==> src/rtl/full_adder_p_bit_reg_if.sv <==
// Purpose: operand/result bundle for the P-bit registered ripple-carry adder.
// Latency: n/a (wiring only); results appear one cycle after their operands.
// Backpressure: none; valid-only tagging, the adder accepts one set per cycle.
interface full_adder_p_bit_reg_if #(
  parameter int P = 4
) ();
  logic [P-1:0] A;
  logic [P-1:0] B;
  logic         Cin;
  logic         in_valid;
  logic [P-1:0] Sum;
  logic         Cout;
  logic         out_valid;

  // Producer side: drives operands, observes results.
  modport master (
    output A, B, Cin, in_valid,
    input  Sum, Cout, out_valid
  );

  // Adder side: consumes operands, drives registered results.
  modport slave (
    input  A, B, Cin, in_valid,
    output Sum, Cout, out_valid
  );
endinterface

==> src/rtl/full_adder_p_bit_reg.sv <==
// Purpose: P-bit ripple-carry adder {Cout,Sum} = A + B + Cin with registered result.
// Latency: 1 cycle from in_valid to out_valid; fully pipelined, one add per cycle.
// Backpressure: none; results are tagged by out_valid and Sum/Cout hold when idle.
module full_adder_p_bit_reg #(
  parameter int P = 4
) (
  input  logic                  clk,
  input  logic                  rst_n,
  full_adder_p_bit_reg_if.slave bus
);

  logic [P-1:0] sum_comb;
  logic         cout_comb;

  // One full-adder cell per bit, each built from two half adders and an OR.
  // Per-cell carry signals keep the chain free of self-referencing vectors.
  for (genvar i = 0; i < P; i++) begin : g_cell
    logic ci;
    logic co;
    logic ha0_s;
    logic ha0_c;
    logic ha1_s;
    logic ha1_c;

    if (i == 0) begin : g_first
      assign ci = bus.Cin;
    end else begin : g_next
      assign ci = g_cell[i-1].co;
    end

    // First half adder: the operand bits.
    assign ha0_s = bus.A[i] ^ bus.B[i];
    assign ha0_c = bus.A[i] & bus.B[i];

    // Second half adder: partial sum plus incoming carry.
    assign ha1_s = ha0_s ^ ci;
    assign ha1_c = ha0_s & ci;

    assign sum_comb[i] = ha1_s;
    assign co          = ha0_c | ha1_c;
  end

  assign cout_comb = g_cell[P-1].co;

  // Result register: reset clears everything and wins over in_valid;
  // idle cycles keep the last result but drop the valid tag.
  always_ff @(posedge clk) begin
    if (!rst_n) begin
      bus.Sum       <= '0;
      bus.Cout      <= 1'b0;
      bus.out_valid <= 1'b0;
    end else if (bus.in_valid) begin
      bus.Sum       <= sum_comb;
      bus.Cout      <= cout_comb;
      bus.out_valid <= 1'b1;
    end else begin
      bus.out_valid <= 1'b0;
    end
  end

endmodule

==> src/flat_wrapper.sv <==
// flat-port wrapper written by rule: the top's interface ports become plain ports
module full_adder_p_bit_reg_flat 
#(
  parameter int P = 4
)
  (clk, rst_n, bus_A, bus_B, bus_Cin, bus_in_valid, bus_Sum, bus_Cout, bus_out_valid);
  full_adder_p_bit_reg_if #(.P(P)) bus_i ();
  input  logic clk;
  input  logic rst_n;
  input wire logic [$bits(bus_i.A)-1:0] bus_A;
  input wire logic [$bits(bus_i.B)-1:0] bus_B;
  input wire logic [$bits(bus_i.Cin)-1:0] bus_Cin;
  input wire logic [$bits(bus_i.in_valid)-1:0] bus_in_valid;
  output wire logic [$bits(bus_i.Sum)-1:0] bus_Sum;
  output wire logic [$bits(bus_i.Cout)-1:0] bus_Cout;
  output wire logic [$bits(bus_i.out_valid)-1:0] bus_out_valid;
  assign bus_i.A = bus_A;
  assign bus_i.B = bus_B;
  assign bus_i.Cin = bus_Cin;
  assign bus_i.in_valid = bus_in_valid;
  assign bus_Sum = bus_i.Sum;
  assign bus_Cout = bus_i.Cout;
  assign bus_out_valid = bus_i.out_valid;
  full_adder_p_bit_reg #(.P(P)) u_core (.clk(clk), .rst_n(rst_n), .bus(bus_i));
endmodule
==> config.mk <==
export PLATFORM = ihp-sg13g2
export DESIGN_NAME = full_adder_p_bit_reg_flat
export DESIGN_NICKNAME = d
export VERILOG_FILES = /design/src/rtl/full_adder_p_bit_reg_if.sv /design/src/rtl/full_adder_p_bit_reg.sv /design/src/flat_wrapper.sv
export SDC_FILE = /design/constraint.sdc
export NUM_CORES = 1
export LEC_CHECK = 0
export BUFFER_PORTS_ARGS = -buffer_cell sg13g2_buf_2
export CAP_MARGIN = 20
export CORE_AREA = 17 17 80 83
export CTS_CLUSTER_SIZE = 6
export DETAILED_ROUTE_END_ITERATION = 10
export DIE_AREA = 0 0 97 100
export PLACE_DENSITY_LB_ADDON = 0.12
export SLEW_MARGIN = 20
export SYNTH_ARGS = -nofsm -noshare
export SYNTH_HDL_FRONTEND = slang
export SYNTH_SLANG_ARGS = --single-unit
==> constraint.sdc <==
create_clock -name clk -period 1.9 [get_ports clk]
set_input_delay 0.285 -clock clk [delete_from_list [all_inputs] [get_ports clk]]
set_output_delay 0.285 -clock clk [all_outputs]
set_load 0.03 [all_outputs]
Word level (Yosys, flattened, before mapping):

Index checks and enable logic that the tools add are counted.

* register bits after elaboration: 6
* bits in latches: 0
* RAM bits: 0
* memory bits (read-only): 0
* output and inout port bits: 6
* word-level logic and storage cells: 24
* memories: 0

* add/subtract/negate cells: 0
* $mul: 0
* divide/modulo/power cells: 0
* order comparisons: 0
* equal/unequal tests: 0
* shift operators: 0
* muxes and demuxes: 1
* bitwise operators: 20
* reductions and logical operators: 0

Operators with widths (count)
* $and A1 B1 Y1: 8
* $xor A1 B1 Y1: 8
* $or A1 B1 Y1: 4
* $mux W1: 1

Depth between registers and ports, before layout:

Gate-level depths: netlist of the first run.

* depth after elaboration: 9
* depth in mapped cells: 5
* gate-level depth less buffers: 4

Worst setup path after synthesis of the first run:

OpenSTA, ideal clock, no wires.

* path kind: input port to flip-flop
* from: input port bus_B[0]
* to: register u_core.bus.Cout (netlist name)
* arrival: 0.702 ns
* required time: 1.777 ns
* slack: 1.075 ns
* cell stages on the path: 4
* buffers on the path: 0
* cell sequence: a21o_2 a21o_1 a22oi_1 o21ai_1

* cells in the longest elaborated chain, start to end: 9

RTL lines
* from (decl): RTL line flat_wrapper.sv:11 `input wire logic [$bits(bus_i.B)-1:0] bus_B;`
* $xor A1 B1 Y1: RTL line full_adder_p_bit_reg.sv:32 `assign ha0_s = bus.A[i] ^ bus.B[i];`
* $and A1 B1 Y1: RTL line full_adder_p_bit_reg.sv:37 `assign ha1_c = ha0_s & ci;`
* $or A1 B1 Y1 (*): RTL line full_adder_p_bit_reg.sv:40 `assign co = ha0_c | ha1_c;`
* $and A1 B1 Y1 (*): RTL line full_adder_p_bit_reg.sv:37
* $or A1 B1 Y1 (*): RTL line full_adder_p_bit_reg.sv:40
* $and A1 B1 Y1 (*): RTL line full_adder_p_bit_reg.sv:37
* $or A1 B1 Y1 (*): RTL line full_adder_p_bit_reg.sv:40
* $and A1 B1 Y1 (*): RTL line full_adder_p_bit_reg.sv:37
* $or A1 B1 Y1 (*): RTL line full_adder_p_bit_reg.sv:40

Mark *: on every way between the ends. The rest lies on a longest branch, timed or not.
A chain may end at the register's enable or synchronous reset.

Worst setup path after layout of the first run:

* from: input port bus_B[0]
* to: register u_core.bus.Cout (netlist name)

* cells in the longest elaborated chain, start to end: 9

RTL lines (RTL line)
* $xor A1 B1 Y1: full_adder_p_bit_reg.sv:32
* $and A1 B1 Y1: full_adder_p_bit_reg.sv:37
* $or A1 B1 Y1 (*): full_adder_p_bit_reg.sv:40
* $and A1 B1 Y1 (*): full_adder_p_bit_reg.sv:37
* $or A1 B1 Y1 (*): full_adder_p_bit_reg.sv:40
* $and A1 B1 Y1 (*): full_adder_p_bit_reg.sv:37
* $or A1 B1 Y1 (*): full_adder_p_bit_reg.sv:40
* $and A1 B1 Y1 (*): full_adder_p_bit_reg.sv:37
* $or A1 B1 Y1 (*): full_adder_p_bit_reg.sv:40

Marked as above.

==> results.py, run 1 <==
metrics = {
    "route": {
        "drtAntennaViolNets": 0,
        "drc_errors": 0,
        "wl_per_cell_um": 22.0,
        "vias": 422,
        "drt_iter0_markers": 11,
        "dr.pass1.iters": 3,
        "avgViaCountPerCell": 5.34,
        "wl_um": 1740,
    },
    "synthesis": {
        "synth_area_leaders": "dfrbpq_1 (37%), xnor2_1 (9.1%), and2_1 (4.6%)",
        "synth_cell_types": 25,
        "yosysWarningCount": 1,
        "yosys.area.top_type": "dfrbpq_1",
        "yosysSeqAreaShare_pct": 37.0,
        "ys_ff_latch": 6,
        "syn_area_um2": 795,
        "syn_avg_cell_area_um2": 14.7,
        "synth_top_area_share_pct": 37.0,
        "netlist_instances": 54,
    },
    "finish": {
        "layout_common_cells": "buf_2 (20), dfrbpq_1 (6), tiehi (6), xnor2_1 (5)",
        "nets": 93,
        "syn_to_final_growth_pct": 26.5,
        "multiInputGateArea_um2": 474,
        "fillers": 282,
        "n_antenna_cell": 0,
        "layout-drive-gt1-share_pct": 29.1,
        "post-route-util_pct": 26.6,
        "register_area_um2": 294,
        "final_common_cell": "buf_2",
    },
    "cts": {
        "cts_buffers": 3,
        "clock-root-buffer": "buf_2",
        "postCtsSetupBuffers": 0,
        "cts_tree": "done",
        "clock_path_buffers": 2,
        "cts-resized-gates": 0,
        "clk_pin_slew_ps": 40,
        "cts_num_sinks": 6,
        "ctsHoldBuffers": 0,
        "clk-insertion-delay-late_ps": 140,
        "cts.htree.levels": 1,
    },
    "power_and_ir_drop": {
        "powerDensity_nw_per_um2": 313,
        "p_leak_nw": 172,
        "ir_drop_mv": 1.49,
        "total_power_uw": 314,
    },
    "run": {
        "cap_violations": 0,
    },
    "critical_path": {
        "worstSetupStartpoint": "bus_B[0]",
        "cp-end-kind": "flop",
        "r2r_start": "u_core.bus.Sum[3]",
        "start_kind": "input pin",
        "required_ps": 1930,
        "endpoint": "u_core.bus.Cout",
        "arrival_ps": 860,
        "r2r_cells": 3,
        "r2r_end": "u_core.bus.Sum[3]",
        "critical_path_class": "input pin to flop",
        "r2r_setup_slack_ps": 1280,
        "path_max_fanout": 4,
    },
    "hold_path": {
        "hold_depth": 2,
        "holdCritPathClass": "flop to flop",
    },
    "floorplan": {
        "io_pins": 18,
        "core_area_um2": 3770,
        "start_util_pct": 21.1,
        "fp.dieH_um": 100,
        "fp.dieW_um": 97,
        "die_area_um2": 9700,
        "tap_cells": 0,
        "placementRows": 16,
    },
    "global_route": {
        "antenna_found_initial": 0,
        "grt_max_degree": 9,
        "grt_pass1_wl_um": 2770,
        "gr-total-overflow": 0,
        "grt_use_total_pct": 2.75,
        "grt_pass1_vias": 488,
    },
    "sta": {
        "rsz0062_at_grt": "false",
        "setup_viol": 0,
        "tns_ps": 0,
        "fmax_ghz": 1.19,
        "fin_crit_ps": 839,
        "fin_crit_sh_pct": 44.1,
        "relSlewSlack_pct": 94.5,
        "fin_ws_ps": 1060,
        "tightest_slew_ps": 138,
        "hold_viol": 0,
        "drv_fanout": 0,
        "fin_worst_skew_ps": 0,
        "drv_slew": 0,
    },
    "placed_design": {
        "dp_hpwl_um": 1500,
        "io_buffer_count": 17,
        "gp_congestion": 0.473,
        "dp_worst_setup_slack_ps": 907,
    },
    "run_status": {
        "status": "completed",
    },
}
==> cells in the mapped netlist (all sizes together) <==
cell / n
dfrbpq: 6
xnor2: 5
and2: 4
nand3: 4
nor2: 4
o21ai: 4
nand4: 3
or2: 3
a21o: 2
a21oi: 2
a22oi: 2
nand2: 2
nand2b: 2
nor2b: 2
a221oi: 1
and4: 1
buf: 1
inv: 1
mux2: 1
nor3: 1
nor4: 1
tiehi: 1
xor2: 1
==> critical path: stages <==
cell     delay [ps]
buf_2            70
a21o_2          160
a21o_1          150
a22oi_1         120
o21ai_1          80
==> registers in the layout, indices dropped and copies added, names as in the netlist <==
register,flops
u_core.bus.Cout,1
u_core.bus.Sum,4
u_core.bus.out_valid,1
==> where the power goes <==
group	switching (mW)	internal (mW)
combinational	0.0384	0.0304
clock	0.0275	0.0310
sequential	0.00368	0.183
==> how the worst min path moves through the flow <==
stage | startpoint | endpoint | slack, ps
global route | rst_n | u_core.bus.Sum[0] | 340
detailed placement | u_core.bus.Sum[2] | u_core.bus.Sum[2] | 330
CTS | rst_n | u_core.bus.Sum[0] | 330
finish | u_core.bus.Sum[2] | u_core.bus.Sum[2] | 330
global placement | u_core.bus.Sum[2] | u_core.bus.Sum[2] | 340
floorplan | rst_n | u_core.bus.Sum[0] | 370
==> final cells by class <==
| class | instances | share of cell area [%] |
|---|---|---|
| clock buffer | 3 | 2.71 |
| inverter | 1 | 0.542 |
| multi-input combinational | 45 | 47.1 |
| sequential | 6 | 29.2 |
| tie | 6 | 4.33 |
| timing repair buffer | 18 | 16.1 |
==> routing by layer <==
layer   wire, um  GRT usage [%]  part of all wire [%]
Metal2       943           6.71                    54
Metal3       786           4.60                    45
Metal4         6              0                  0.35
Metal5         0              0                     0
==> cell families (layout without fill, tap and decap cells) <==
logic type,Yosys count,count (layout),synth area share (%)
AO/OA/AOI/OAI,11,11,14.8
multiplexers,1,1,2.28
XOR/XNOR,6,6,11.0
flip-flops,6,6,37.0
other,1,6,0.913
AND/OR/NAND/NOR,27,27,31.5
buffers and inverters,2,22,2.51
==> through the flow <==
stage | cells | hold slack, ps | area, um^2
floorplan | 59 | 372 | 831
global placement | 76 | 344 | 978
detailed placement | 76 | 330 | 978
CTS | 79 | 334 | 1010
global route | 79 | 342 | 1010
finish | 79 | 331 | 1010
Note: power is estimated with default switching activity, not from simulation.
==> inputs of run 2 (changes only) <==
==> constraint.sdc (replaced) <==
create_clock -name clk -period 0.85 [get_ports clk]
set_input_delay 0.1275 -clock clk [delete_from_list [all_inputs] [get_ports clk]]
set_output_delay 0.1275 -clock clk [all_outputs]
set_load 0.03 [all_outputs]
==> run 2 against run 1 <==
  * Final cell count is the same
  * Worst setup slack worse by 860 ps
  * Via count decreased by 2.4%
  * Critical path depth stayed put
  * Sequential share of layout area is 0.47 points lower
  * Sequential power is 120% higher
  * First-iteration DRC count grew 55%
  * Worst hold slack got worse by 150 ps
  * Wire length down 4.3%
  * Non-clock buffer count did not move
  * Register-to-register slack lost 1000 ps
  * Critical endpoint unchanged
  * Largest power group unchanged
==> results.py, run 2 (synthesis gave the netlist of run 1 again) <==
metrics = {
    "sta": {
        "holdWs_ps": 181,
        "tns_ps": 0,
        "fin_crit_sh_pct": 76.4,
        "drv_fanout": 0,
        "rsz0062_at_grt": "false",
        "setup_viol": 0,
        "hold_viol": 0,
        "fin_ws_ps": 201,
        "tightest_slew_ps": 140,
        "fin_worst_skew_ps": 0,
        "fin_crit_ps": 649,
        "relSlewSlack_pct": 94.4,
        "fmax_ghz": 1.54,
        "drv_slew": 0,
    },
    "power_and_ir_drop": {
        "powerDensity_nw_per_um2": 692,
        "p_leak_nw": 172,
        "ir_drop_mv": 1.28,
        "total_power_uw": 707,
    },
    "floorplan": {
        "core_area_um2": 3770,
        "io_pins": 18,
        "fp.dieH_um": 100,
        "fp.dieW_um": 97,
        "start_util_pct": 21.1,
        "placementRows": 16,
        "tap_cells": 0,
        "die_area_um2": 9700,
    },
    "finish": {
        "layout-drive-gt1-share_pct": 30.4,
        "register_area_um2": 294,
        "fin_area_um2": 1020,
        "syn_to_final_growth_pct": 28.5,
        "finalNonFillerCells": 79,
        "largest_register_ffs": 4,
        "multiInputGateArea_um2": 474,
        "final_common_cell": "buf_2",
        "top_register": "u_core.bus.Sum",
        "post-route-util_pct": 27.1,
        "top_regs": "u_core.bus.Sum: 4 flops, u_core.bus.Cout: 1 flops, u_core.bus.out_valid: 1 flops",
        "n_antenna_cell": 0,
        "layout_common_cells": "buf_2 (20), dfrbpq_1 (6), tiehi (6), xnor2_1 (5)",
        "fillers": 288,
        "nets": 93,
    },
    "global_route": {
        "grt_use_total_pct": 2.62,
        "grt_pass1_wl_um": 2580,
        "gr-total-overflow": 0,
        "antenna_found_initial": 0,
        "grt_pass1_vias": 441,
        "grt_max_degree": 8,
    },
    "cts": {
        "postCtsSetupBuffers": 0,
        "clock-root-buffer": "buf_2",
        "ctsHoldBuffers": 0,
        "clock_path_buffers": 2,
        "cts_buffers": 3,
        "cts_tree": "done",
        "cts-resized-gates": 0,
        "cts.htree.levels": 1,
        "clk-insertion-delay-late_ps": 140,
        "clk_pin_slew_ps": 40,
        "cts_num_sinks": 6,
    },
    "route": {
        "drc_errors": 0,
        "vias": 412,
        "avgViaCountPerCell": 5.22,
        "dr.pass1.iters": 4,
        "wl_per_cell_um": 21.0,
        "drt_iter0_markers": 17,
        "wl_um": 1660,
        "drtAntennaViolNets": 0,
    },
    "placed_design": {
        "dp_hpwl_um": 1440,
        "io_buffer_count": 17,
        "dp_worst_setup_slack_ps": 47.7,
        "gp_congestion": 0.473,
        "dp_cells": 76,
        "place_area_um2": 994,
    },
    "critical_path": {
        "arrival_ps": 680,
        "crit_chain": "buf_2, a21o_2, a21o_1, a22oi_1, o21ai_1",
        "slowest_stage": "a21o_2",
        "critical_path_class": "input pin to flop",
        "cp-end-kind": "flop",
        "r2r_start": "u_core.bus.Sum[3]",
        "worstSetupStartpoint": "bus_B[0]",
        "cpPeakStageDelay_ps": 150,
        "start_kind": "input pin",
        "path_max_fanout": 4,
        "required_ps": 880,
    },
    "run_status": {
        "status": "completed",
    },
    "hold_path": {
        "hold_start": "rst_n",
        "holdCritPathClass": "input pin to flop",
    },
    "run": {
        "cap_violations": 0,
    },
}
==> run 2: changes by cell type in the layout (fill, tap and decap cells not counted) <==
cell   previous run  this run
buf_1             1         0
buf_8             0         1
==> run 2: metal layers <==
metal,wire (um),up-vias,share of wire (%),track usage (%)
Metal1,-,240,-,-
Metal2,955,170,57,7.03
Metal3,698,2,42,3.91
Metal4,7,0,0.42,0
Metal5,0,-,0,0
==> run 2: path summary, 6_finish.rpt <==
| path | end | slack [ps] | depth (start not counted) |
|---|---|---|---|
| max | u_core.bus.Cout | 200 | 5 |
| min | u_core.bus.Sum[0] | 180 | 2 |
| max reg2reg | u_core.bus.Sum[3] | 280 | 3 |
| min reg2reg | u_core.bus.Sum[2] | 330 | 2 |
==> run 2: report_power, final <==
group          switching, mW  internal (mW)
combinational         0.0859         0.0715
sequential           0.00736          0.410
clock                 0.0627         0.0693
==> run 2: layout make-up <==
type,count,area share (%)
Timing Repair Buffer,18,17.4
Tie cell,6,4.26
Multi-Input combinational cell,45,46.4
Sequential cell,6,28.8
Inverter,1,0.533
Clock buffer,3,2.66
==> run 2: worst max-delay path: cells and delay by family <==
family	cells	cell delay, ps
compound gates	4	480
buf+inv	1	70
==> inputs of run 3 (changes only) <==
==> constraint.sdc (replaced) <==
create_clock -name clk -period 0.8 [get_ports clk]
set_input_delay 0.12 -clock clk [delete_from_list [all_inputs] [get_ports clk]]
set_output_delay 0.12 -clock clk [all_outputs]
set_load 0.03 [all_outputs]
==> run 3 against run 2 <==
  * Register-to-register slack lost 60 ps
  * Utilization up 0.19 points
  * Wire length shrank 2.4%
  * Critical path depth did not move
  * Sequential power increased by 6.2%
  * Final cell count increased by 1.3%
  * Critical path type unchanged
  * Critical endpoint unchanged
  * Largest power group unchanged
==> results.py, run 3 (synthesis gave the netlist of run 1 again) <==
metrics = {
    "run_status": {
        "status": "completed",
    },
    "hold_path": {
        "hold_start": "rst_n",
        "hold_depth": 2,
        "hold_path_end": "u_core.bus.Sum[0]",
        "holdCritPathClass": "input pin to flop",
    },
    "cts": {
        "cts_tree": "done",
        "clk_pin_slew_ps": 40,
        "ctsHoldBuffers": 0,
        "cts_buffers": 3,
        "clk-insertion-delay-late_ps": 140,
        "clock_path_buffers": 2,
        "clock-root-buffer": "buf_2",
        "cts-resized-gates": 0,
        "cts.htree.levels": 1,
        "cts_num_sinks": 6,
        "postCtsSetupBuffers": 0,
    },
    "finish": {
        "final_common_cell": "buf_2",
        "syn_to_final_growth_pct": 29.5,
        "fin_area_um2": 1030,
        "nets": 94,
        "post-route-util_pct": 27.3,
        "layout-drive-gt1-share_pct": 30.0,
        "largest_register_ffs": 4,
        "top_regs": "u_core.bus.Sum: 4 flops, u_core.bus.Cout: 1 flops, u_core.bus.out_valid: 1 flops",
        "register_area_um2": 294,
        "fillers": 272,
        "layout_common_cells": "buf_2 (20), dfrbpq_1 (6), tiehi (6), xnor2_1 (5)",
        "n_antenna_cell": 0,
        "finalNonFillerCells": 80,
        "top_register": "u_core.bus.Sum",
        "multiInputGateArea_um2": 474,
    },
    "placed_design": {
        "dp_worst_setup_slack_ps": -2.12,
        "io_buffer_count": 17,
        "dp_hpwl_um": 1390,
        "gp_congestion": 0.473,
        "dp_cells": 77,
        "place_area_um2": 1000,
    },
    "power_and_ir_drop": {
        "ir_drop_mv": 2.07,
        "p_leak_nw": 174,
        "powerDensity_nw_per_um2": 731,
        "total_power_uw": 752,
    },
    "critical_path": {
        "r2r_setup_slack_ps": 220,
        "critical_path_class": "input pin to flop",
        "arrival_ps": 670,
        "r2r_end": "u_core.bus.Sum[3]",
        "required_ps": 830,
        "cp-end-kind": "flop",
        "r2r_start": "u_core.bus.Sum[3]",
        "start_kind": "input pin",
        "r2r_cells": 3,
        "path_max_fanout": 4,
    },
    "floorplan": {
        "die_area_um2": 9700,
        "tap_cells": 0,
        "start_util_pct": 21.1,
        "fp.dieW_um": 97,
        "placementRows": 16,
        "io_pins": 18,
        "fp.dieH_um": 100,
        "core_area_um2": 3770,
    },
    "global_route": {
        "gr-total-overflow": 0,
        "grt_pass1_wl_um": 2610,
        "antenna_found_initial": 0,
        "grt_use_total_pct": 2.70,
        "grt_pass1_vias": 425,
        "grt_max_degree": 8,
    },
    "sta": {
        "setup_viol": 0,
        "relSlewSlack_pct": 94.5,
        "rsz0062_at_grt": "false",
        "fmax_ghz": 1.57,
        "fin_ws_ps": 162,
        "fin_crit_ps": 638,
        "tns_ps": 0,
        "hold_viol": 0,
        "drv_slew": 0,
        "fin_crit_sh_pct": 79.8,
        "tightest_slew_ps": 137,
        "holdWs_ps": 173,
        "drv_fanout": 0,
        "fin_worst_skew_ps": 0,
    },
    "route": {
        "drt_iter0_markers": 26,
        "wl_um": 1620,
        "avgViaCountPerCell": 5.09,
        "vias": 407,
        "drtAntennaViolNets": 0,
        "drc_errors": 0,
        "dr.pass1.iters": 4,
        "wl_per_cell_um": 20.3,
    },
    "run": {
        "cap_violations": 0,
    },
}
==> run 3: cell types whose count changed in the layout (fill, tap and decap cells not counted) <==
| cell | change |
|---|---|
| buf_1 | +1 |
==> run 3: area by class of cell <==
cell class,instances,share of cell area [%]
clock buffer,3,2.65
inverter,1,0.529
multi-input combinational,45,46.0
tie,6,4.23
sequential,6,28.6
timing repair buffer,19,18.0
==> run 3: layer usage <==
layer / vias to the layer above / routed length (um) / global-route usage, %
Metal5: - / 0 / 0
Metal4: 0 / 5 / 0
Metal3: 4 / 675 / 4.06
Metal2: 161 / 940 / 7.19
Metal1: 242 / - / -
==> run 3: critical path, cell delays in order <==
cell,delay [ps]
buf_2,70
a21o_2,150
a21o_1,150
a22oi_1,100
o21ai_1,70
==> run 3: power by group <==
part / switching (mW) / internal, mW / total, mW
logic: 0.0905 / 0.0772 / 0.168
registers: 0.00760 / 0.436 / 0.443
clock network: 0.0676 / 0.0736 / 0.141
total: 0.166 / 0.586 / 0.752
==> run 3: worst max-delay path by stage <==
stage	startpoint	slack (ps)	end
finish	bus_B[0]	160	u_core.bus.Cout
global route	bus_B[0]	100	u_core.bus.Sum[3]
CTS	bus_B[0]	150	u_core.bus.Cout
detailed placement	bus_B[0]	-2	u_core.bus.Cout
global placement	bus_B[0]	-9	u_core.bus.Cout
floorplan	bus_B[0]	140	u_core.bus.Cout
